## src/rtl/sub_pkg.sv

```systemverilog
// Shared definitions for the bit-serial signed subtractor.
//   state_t        : FSM encoding (IDLE / RUN / DONE)
//   DEFAULT_WIDTH  : operand width used when the top is not overridden
//   cnt_width()    : bits needed for a counter spanning 0..w
package sub_pkg;

    typedef enum logic [1:0] {
        IDLE = 2'd0,
        RUN  = 2'd1,
        DONE = 2'd2
    } state_t;

    localparam int unsigned DEFAULT_WIDTH = 4;

    // The bit counter must reach WIDTH, i.e. hold WIDTH+1 distinct values.
    function automatic int unsigned cnt_width(input int unsigned w);
        return $clog2(w + 1);
    endfunction

endpackage

```

## src/rtl/sub_bit_cell.sv

```systemverilog
// Combinational 1-bit full subtractor: computes a - b - bin.
//   a, b  : operand bits
//   bin   : borrow in
//   d     : difference bit
//   bout  : borrow out
module sub_bit_cell (
    input  logic a,
    input  logic b,
    input  logic bin,
    output logic d,
    output logic bout
);

    assign d    = a ^ b ^ bin;
    assign bout = (~a & b) | (~(a ^ b) & bin);

endmodule

```

## src/rtl/signed_serial_subtractor.sv

```systemverilog
// Bit-serial signed subtractor: DIFF = A - B computed LSB first, one bit
// per clock over WIDTH+1 cycles, with valid/ready handshakes on both sides.
//   clk, rst            : clock, asynchronous active-high reset
//   in_valid / in_ready : operand handshake (A minuend, B subtrahend)
//   out_valid/out_ready : result handshake
//   DIFF                : exact WIDTH+1 bit signed difference
//   overflow            : difference does not fit in WIDTH signed bits
//   SAT_DIFF            : WIDTH-bit saturated difference, present only when
//                         the SERIAL_SUB_SAT_EN macro is defined
module signed_serial_subtractor
    import sub_pkg::*;
#(
    parameter int unsigned WIDTH = DEFAULT_WIDTH
) (
    input  logic                    clk,
    input  logic                    rst,
    input  logic                    in_valid,
    output logic                    in_ready,
    input  logic signed [WIDTH-1:0] A,
    input  logic signed [WIDTH-1:0] B,
    output logic                    out_valid,
    input  logic                    out_ready,
    output logic signed [WIDTH:0]   DIFF,
    output logic                    overflow
`ifdef SERIAL_SUB_SAT_EN
    ,
    output logic signed [WIDTH-1:0] SAT_DIFF
`endif
);

    localparam int unsigned     CW   = cnt_width(WIDTH);
    localparam logic [CW-1:0]   LAST = CW'(WIDTH);

    state_t          state_q;
    logic [CW-1:0]   cnt_q;
    logic [WIDTH:0]  a_q;
    logic [WIDTH:0]  b_q;
    logic            borrow_q;
    // Holds the WIDTH most recently produced difference bits; the newest
    // bit sits at the MSB so the final bit completes the word in place.
    logic [WIDTH-1:0] sh_q;

    logic            in_ready_q;
    logic            out_valid_q;
    logic [WIDTH:0]  diff_q;
    logic            ovf_q;

    logic            cell_d;
    logic            cell_bout;
    logic [WIDTH:0]  diff_d;
    logic            ovf_d;

    // Operands shift right each RUN cycle, so bit 0 is always the current bit.
    sub_bit_cell u_cell (
        .a    (a_q[0]),
        .b    (b_q[0]),
        .bin  (borrow_q),
        .d    (cell_d),
        .bout (cell_bout)
    );

    always_comb begin
        diff_d = {cell_d, sh_q};
        ovf_d  = diff_d[WIDTH] ^ diff_d[WIDTH-1];
    end

`ifdef SERIAL_SUB_SAT_EN
    logic [WIDTH-1:0] sat_q;
    logic [WIDTH-1:0] sat_d;

    always_comb begin
        sat_d = diff_d[WIDTH-1:0];
        if (ovf_d) begin
            // Sign of the exact result picks the clamp direction.
            sat_d = diff_d[WIDTH] ? {1'b1, {(WIDTH-1){1'b0}}}
                                  : {1'b0, {(WIDTH-1){1'b1}}};
        end
    end

    assign SAT_DIFF = sat_q;
`endif

    always_ff @(posedge clk or posedge rst) begin
        if (rst) begin
            state_q     <= IDLE;
            cnt_q       <= '0;
            a_q         <= '0;
            b_q         <= '0;
            borrow_q    <= 1'b0;
            sh_q        <= '0;
            in_ready_q  <= 1'b1;
            out_valid_q <= 1'b0;
            diff_q      <= '0;
            ovf_q       <= 1'b0;
`ifdef SERIAL_SUB_SAT_EN
            sat_q       <= '0;
`endif
        end else begin
            case (state_q)
                IDLE: begin
                    if (in_valid) begin
                        a_q        <= {A[WIDTH-1], A};
                        b_q        <= {B[WIDTH-1], B};
                        borrow_q   <= 1'b0;
                        cnt_q      <= '0;
                        in_ready_q <= 1'b0;
                        state_q    <= RUN;
                    end
                end

                RUN: begin
                    a_q      <= a_q >> 1;
                    b_q      <= b_q >> 1;
                    borrow_q <= cell_bout;
                    sh_q     <= diff_d[WIDTH:1];
                    cnt_q    <= cnt_q + 1'b1;
                    if (cnt_q == LAST) begin
                        // Final borrow is dropped: WIDTH+1 bits already hold
                        // the exact difference.
                        diff_q      <= diff_d;
                        ovf_q       <= ovf_d;
`ifdef SERIAL_SUB_SAT_EN
                        sat_q       <= sat_d;
`endif
                        out_valid_q <= 1'b1;
                        state_q     <= DONE;
                    end
                end

                DONE: begin
                    if (out_ready) begin
                        out_valid_q <= 1'b0;
                        in_ready_q  <= 1'b1;
                        state_q     <= IDLE;
                    end
                end

                default: begin
                    out_valid_q <= 1'b0;
                    in_ready_q  <= 1'b1;
                    state_q     <= IDLE;
                end
            endcase
        end
    end

    assign in_ready  = in_ready_q;
    assign out_valid = out_valid_q;
    assign DIFF      = diff_q;
    assign overflow  = ovf_q;

endmodule
```

## config.mk

```make
export PLATFORM = asap7
export DESIGN_NAME = signed_serial_subtractor
export DESIGN_NICKNAME = d
export VERILOG_FILES = /design/src/rtl/sub_pkg.sv /design/src/rtl/sub_bit_cell.sv /design/src/rtl/signed_serial_subtractor.sv
export SDC_FILE = /design/constraint.sdc
export NUM_CORES = 1
export LEC_CHECK = 0
export BUFFER_PORTS_ARGS = -buffer_cell BUFx2_ASAP7_75t_R
export CAP_MARGIN = 10
export CELL_PAD_IN_SITES_DETAIL_PLACEMENT = 1
export CELL_PAD_IN_SITES_GLOBAL_PLACEMENT = 2
export CORE_ASPECT_RATIO = 0.7
export CORE_MARGIN = 3
export CORE_UTILIZATION = 42
export CORNER = BC
export CTS_CLUSTER_SIZE = 10
export DETAILED_ROUTE_END_ITERATION = 6
export PLACE_DENSITY_LB_ADDON = 0.2
export SYNTH_ARGS = -nofsm -noshare
export SYNTH_HDL_FRONTEND = slang
export SYNTH_SLANG_ARGS = --single-unit
```

## constraint.sdc

```tcl
# times in ps, capacitances in fF
create_clock -name clk -period 270 [get_ports clk]
set_clock_uncertainty 5 [all_clocks]
set_input_delay 0 -clock clk [delete_from_list [all_inputs] [get_ports clk]]
set_output_delay 0 -clock clk [all_outputs]
set_load 0.5 [all_outputs]
```

==> flow_summary.json, run 1 <==
{
  "outcome": "finished clean",
  "async_reset_ff_frac": 1.000,
  "ant_nets": 0,
  "dpl.cell_count": 221,
  "drc_errors": 0,
  "pin_count": 20,
  "syn_area_sq_um": 20.60,
  "critPathTopFamily": "flip-flops",
  "cts_resized": 0,
  "drv_cap": 0,
  "nets": 227,
  "worstSetupPathType": "flip-flop to flip-flop",
  "firstDrtPassIters": 2,
  "syn_to_final_growth_pct": 28.02,
  "first_global_vias": 1505,
  "grt_pass1_wl_um": 755,
  "die_area_sq_um": 170.4,
  "h-tree-depth": 1,
  "root_buffer": "BUFx2",
  "hold_viol_final": 0,
  "n_antenna_cell": 0,
  "period_share": 0.7668,
  "syn_avg_cell_area_sq_um": 0.1493,
  "p_leak_uw": 0.01196,
  "powerDensity_nw_per_um2": 32310,
  "grt_util_all_layers": 0.03400,
  "synthCells": 138,
  "io_buffer_count": 19,
  "die_width_um": 14.37,
  "wirelength_um": 463,
  "slew_headroom": 0.7398,
  "core_sq_um": 44.91,
  "yosysMostFrequentCell": "DFFASRHQNx1",
  "clock_sinks": 28,
  "maxSlewViolCount": 0,
  "cp.required_ps": 290,
  "slowest_delay_ps": 81,
  "place.gp.congestion": 0.5384,
  "cpMostUsedCell": "AO21x1",
  "end_kind": "flip-flop",
  "clk_latency_ps": 39,
  "synth-seq-area-share": 0.5152,
  "synth_cell_types": 30,
  "cts.clk_slew.worst_paths_ps": 36,
  "ys_ff_latch": 28,
  "cp_cell_sequence": "BUFx3 > AO21x1 > AO21x1 > AO21x1",
  "grt_max_degree": 16,
  "globalRoute.totalOverflow": 0,
  "fin_cells": 253,
  "crit_buf_inv": 1,
  "cts_tree": "done",
  "crit_path_start_kind": "flip-flop",
  "drive_gt1_frac": 0.3662,
  "setup_viol": 0,
  "period_minus_slack_ps": 207.0,
  "cp.arrival_ps": 227,
  "synth_top_area_frac": 0.5152,
  "initial_core_util": 0.4588,
  "routed_via_density": 5.949,
  "cts_buffer_depth": 2,
  "row_count": 20,
  "max_freq_mhz": 4830,
  "synth_area_leader_cell": "DFFASRHQNx1",
  "vias": 1505,
  "first_iter_violations": 56,
  "routedWlPerCell_um": 1.830,
  "synth-main-ff-cell": "DFFASRHQNx1",
  "irDropWorstVdd_v": 0.008339,
  "yosys_warnings": 1,
  "cp_slowest_cell": "DFFASRHQNx1",
  "ys_top_cells_by_area": "DFFASRHQNx1, AOI21x1, INVx1",
  "cts_buffers": 3,
  "final.setup.tns_ps": 0,
  "synth_common_cells": "DFFASRHQNx1, INVx1, AOI21x1, AO21x1, OR3x1",
  "die_y_um": 11.86,
  "worstMarginPinSlew_ps": 83.25,
  "rsz0062_at_grt": "no",
  "critical_path.max_fanout": 11,
  "min_path_type": "input pin to flip-flop",
  "post-dp-hpwl_um": 348
}
[per-layer routing]
| metal | routed length, um | GRT usage | up-vias |
|---|---|---|---|
| M7 | 0 | 0 | - |
| M6 | 0 | 0 | 0 |
| M5 | 15 | 0.007236 | 0 |
| M4 | 41 | 0.01506 | 13 |
| M3 | 218 | 0.06799 | 66 |
| M2 | 188 | 0.07428 | 850 |
| M1 | - | - | 576 |
[cells by family (layout without fill, tap and decap cells)]
kind of cell,after synthesis,after routing,share of synthesized area
DFF,28,28,0.5152
xor gates and xnor gates,1,1,0.007785
adders and majority gates,1,1,0.009908
and+or+nand+nor,31,31,0.1366
AOI/OAI and AO/OA,43,43,0.2335
other,1,28,0.002123
buffers and inverters,33,81,0.09483
[sequential cells by signal (all words and copies together) (netlist names)]
signal     cells
state_q        2
a_q            5
DIFF           5
overflow       1
sh_q           4
borrow_q       1
in_ready       1
cnt_q          3
b_q            5
out_valid      1
[path summary, 6_finish.rpt]
path | start | endpoint | slack, ps | depth (start not counted)
max in group asynchronous | rst | a_q[4]$_DFFE_PP0P_ | 195 | 7
worst max register to register | state_q[0]$_DFFE_PP0P_ | cnt_q[1]$_DFFE_PP0P_ | 63 | 4
worst max-delay path | state_q[0]$_DFFE_PP0P_ | cnt_q[1]$_DFFE_PP0P_ | 63 | 4
min in group asynchronous | rst | cnt_q[0]$_DFFE_PP0P_ | 11 | 6
worst min register to register | a_q[3]$_DFFE_PP0P_ | a_q[3]$_DFFE_PP0P_ | 33 | 1
worst min-delay path | B[2] | b_q[2]$_DFFE_PP0P_ | 3 | 6
[cell type report]
class                   count  area, sq um
clock buffers               4       0.3937
fillers                   357        18.53
inverters                  27        1.298
multi-input cells          76        7.990
flip-flops and latches     28        10.61
well taps                  40        1.166
tie cells                  28        1.225
repair buffers             50        3.689
[worst min-delay path, stage by stage]
cell     delay (ps)
BUFx2            10
BUFx2            12
BUFx2            12
INVx1             5
OA211x2          18
AOI21x1           6
[repair_timing]
action,in CTS,in global routing
endpoints found under the setup margin,0,0
setup buffers,0,0
hold buffers,28,0
hold endpoints to repair,30,0
[power by group]
group	switching, uW	internal, uW	total (uW)
sequential	77.3	266	343
clock	45.6	32.0	77.7
combinational	203	229	432
total	326	526	852
[cells in the final DEF (no fill, tap or decap)]
master,count
AND2x4,1
AND4x1,2
NOR2x1,2
OR4x1,1
TIEHIx1,28
DFFASRHQNx1,28
XOR2x2,1
BUFx8,1
OA21x2,6
BUFx3,3
AO22x1,3
NAND2x1,4
AND2x2,6
INVx8,1
OR3x1,9
OAI22x1,1
AO21x2,1
AO221x1,1
BUFx2,50
INVx2,1
AOI22x1,2
INVx1,25
FAx1,1
OR2x2,1
AO21x1,9
AOI21x1,13
AND3x1,5
OAI21x1,1
OA211x2,6
[per-stage QoR]
step | hold WS [ps] | cell area (sq um) | util | setup slack, ps | power, uW
floorplan | -0.4703 | 21.78 | - | 100.5 | 711.9
global placement | 12.98 | 23.94 | 0.5331 | 72.46 | 761.9
detailed placement | 13.08 | 23.94 | 0.5331 | 68.39 | 773.1
global route | 2.363 | 26.38 | 0.5873 | 57.16 | 889.2
finish | 3.249 | 26.38 | 0.5873 | 62.96 | 852.3
CTS | 2.179 | 26.38 | 0.5873 | 63.42 | 859.5
Power figures use the tool's default switching activity.
==> inputs of run 2 (changes only) <==
- CORE_UTILIZATION: 42 -> 39
- clock period: 270 -> 210 ps (I/O delays scaled with it)
==> run 2 against run 1 <==
Critical path depth shrank 1. Clock power about the same. Total power is 28% higher. Maximum frequency increased by 9.7%. Die area is 4.1% higher. Cell count grew 1.2%. Combinational power increased by 33%. Global-route usage shrank 0.25 points. Critical path type unchanged. Critical endpoint is now DIFF[3]$_DFFE_PP0P_.
==> flow_summary.json, run 2 (synthesis gave the netlist of run 1 again) <==
{
  "outcome": "finished clean",
  "dpl.cell_count": 226,
  "h-tree-depth": 1,
  "ff_latch_area_sq_um": 10.61,
  "max_freq_mhz": 5300,
  "startpoint": "state_q[0]$_DFFE_PP0P_",
  "final_area_sq_um": 26.51,
  "routedWlPerCell_um": 1.793,
  "nets": 229,
  "cts_resized": 0,
  "powerDensity_nw_per_um2": 41000,
  "io_buffer_count": 19,
  "cp.arrival_ps": 208,
  "wirelength_um": 459,
  "layout_commonest_cell": "BUFx2",
  "m2_usage": 0.07115,
  "vias": 1479,
  "die_width_um": 14.69,
  "worstSetupPathType": "flip-flop to flip-flop",
  "die_y_um": 12.08,
  "die_area_sq_um": 177.4,
  "critical_path.max_fanout": 8,
  "root_buffer": "BUFx2",
  "firstDrtPassIters": 2,
  "n_antenna_cell": 0,
  "cts_buffer_depth": 2,
  "period_minus_slack_ps": 188.7,
  "crit_path_start_kind": "flip-flop",
  "use_m4": 0.01675,
  "final_cell_mix": "BUFx2, DFFASRHQNx1, TIEHIx1, INVx1, AOI21x1",
  "dpl_cell_area_sq_um": 24.32,
  "ant_nets": 0,
  "use_m3": 0.06073,
  "syn_to_final_growth_pct": 28.66,
  "p_leak_uw": 0.01206,
  "rr_startpoint": "state_q[0]$_DFFE_PP0P_",
  "cts.clk_slew.worst_paths_ps": 34,
  "multi_input_area_sq_um": 7.990,
  "drv_cap": 0,
  "fin_cells": 256,
  "min_path_type": "input pin to flip-flop",
  "initial_core_util": 0.4205,
  "irDropWorstVdd_v": 0.009630,
  "row_count": 21,
  "grt_max_degree": 21,
  "postCtsSetupBuffers": 0,
  "end_kind": "flip-flop",
  "slew_headroom": 0.7625,
  "grt_util_all_layers": 0.03147,
  "globalRoute.totalOverflow": 0,
  "cp.required_ps": 229,
  "drive_gt1_frac": 0.3692,
  "min_from": "out_ready",
  "cts_buffers": 3,
  "final.setup.tns_ps": 0,
  "grt_pass1_wl_um": 738,
  "cts_tree": "done",
  "maxSlewViolCount": 0,
  "post-dp-hpwl_um": 343.8,
  "setup_viol": 0,
  "period_share": 0.8984,
  "clock_sinks": 28,
  "drc_errors": 0,
  "core_sq_um": 48.99,
  "worstMarginPinSlew_ps": 75.99,
  "routed_via_density": 5.777,
  "rsz0062_at_grt": "no",
  "first_global_vias": 1470,
  "hold_viol_final": 0,
  "final_core_util": 0.5411,
  "pin_count": 20,
  "fillers": 372,
  "globalRoute.busiestLayer": "M2",
  "first_iter_violations": 63,
  "clk_latency_ps": 39,
  "place.gp.congestion": 0.5269
}
[run 2: cell count changes in the layout (fill, tap and decap cells not counted)]
| cell | before | now |
|---|---|---|
| BUFx3 | 3 | 5 |
| BUFx2 | 50 | 49 |
| BUFx6f | 0 | 1 |
| BUFx8 | 1 | 0 |
[run 2: repair_timing]
| item | 4_1_cts | 5_1_grt |
|---|---|---|
| hold buffers | 27 | 0 |
| setup endpoints to repair | 0 | 0 |
| endpoints found under the hold margin | 43 | 0 |
[run 2: critical path, stage by stage (launching register included)]
cell and delay [ps]:
DFFASRHQNx1 77, OR4x1 56, AND2x2 25, AOI21x1 9
[run 2: path summary, 6_finish.rpt]
kind / to / depth (start not counted) / slack, ps
min reg2reg: a_q[3]$_DFFE_PP0P_ / 1 / 33
max reg2reg: DIFF[3]$_DFFE_PP0P_ / 3 / 21
min in group asynchronous: state_q[0]$_DFFE_PP0P_ / 6 / 4
max in group asynchronous: in_ready$_DFFE_PP1P_ / 6 / 166
min: state_q[1]$_DFFE_PP0P_ / 6 / 3
max: DIFF[3]$_DFFE_PP0P_ / 3 / 21
[run 2: power by group]
part | switching, uW | internal [uW] | total, uW
clock | 57.9 | 19.7 | 77.6
combinational | 270 | 303 | 574
sequential | 93.8 | 342 | 435
total | 422 | 665 | 1090
[run 2: stage by stage]
stage          power [uW]  worst slack, ps  hold WS, ps
4_1_cts              1095            21.48        2.861
5_1_grt              1132            15.26        1.739
2_1_floorplan       915.3            40.51      -0.4703
3_5_place_dp         1006            24.48        8.021
3_3_place_gp        994.5            31.18        7.928
6_report             1087            21.33        2.725
[run 2: layer usage]
layer,wire (um),up-vias
M7,0,-
M6,0,0
M5,7,0
M4,43,14
M3,219,59
M2,188,827
M1,-,579
[run 2: area by class of cell]
type | count | share of cell area
Inverter | 27 | 0.04895
Clock buffer | 3 | 0.008251
Tie cell | 28 | 0.04620
Sequential cell | 28 | 0.4004
Timing Repair Buffer | 52 | 0.1485
Tap cell | 42 | 0.04620
Multi-Input combinational cell | 76 | 0.3014
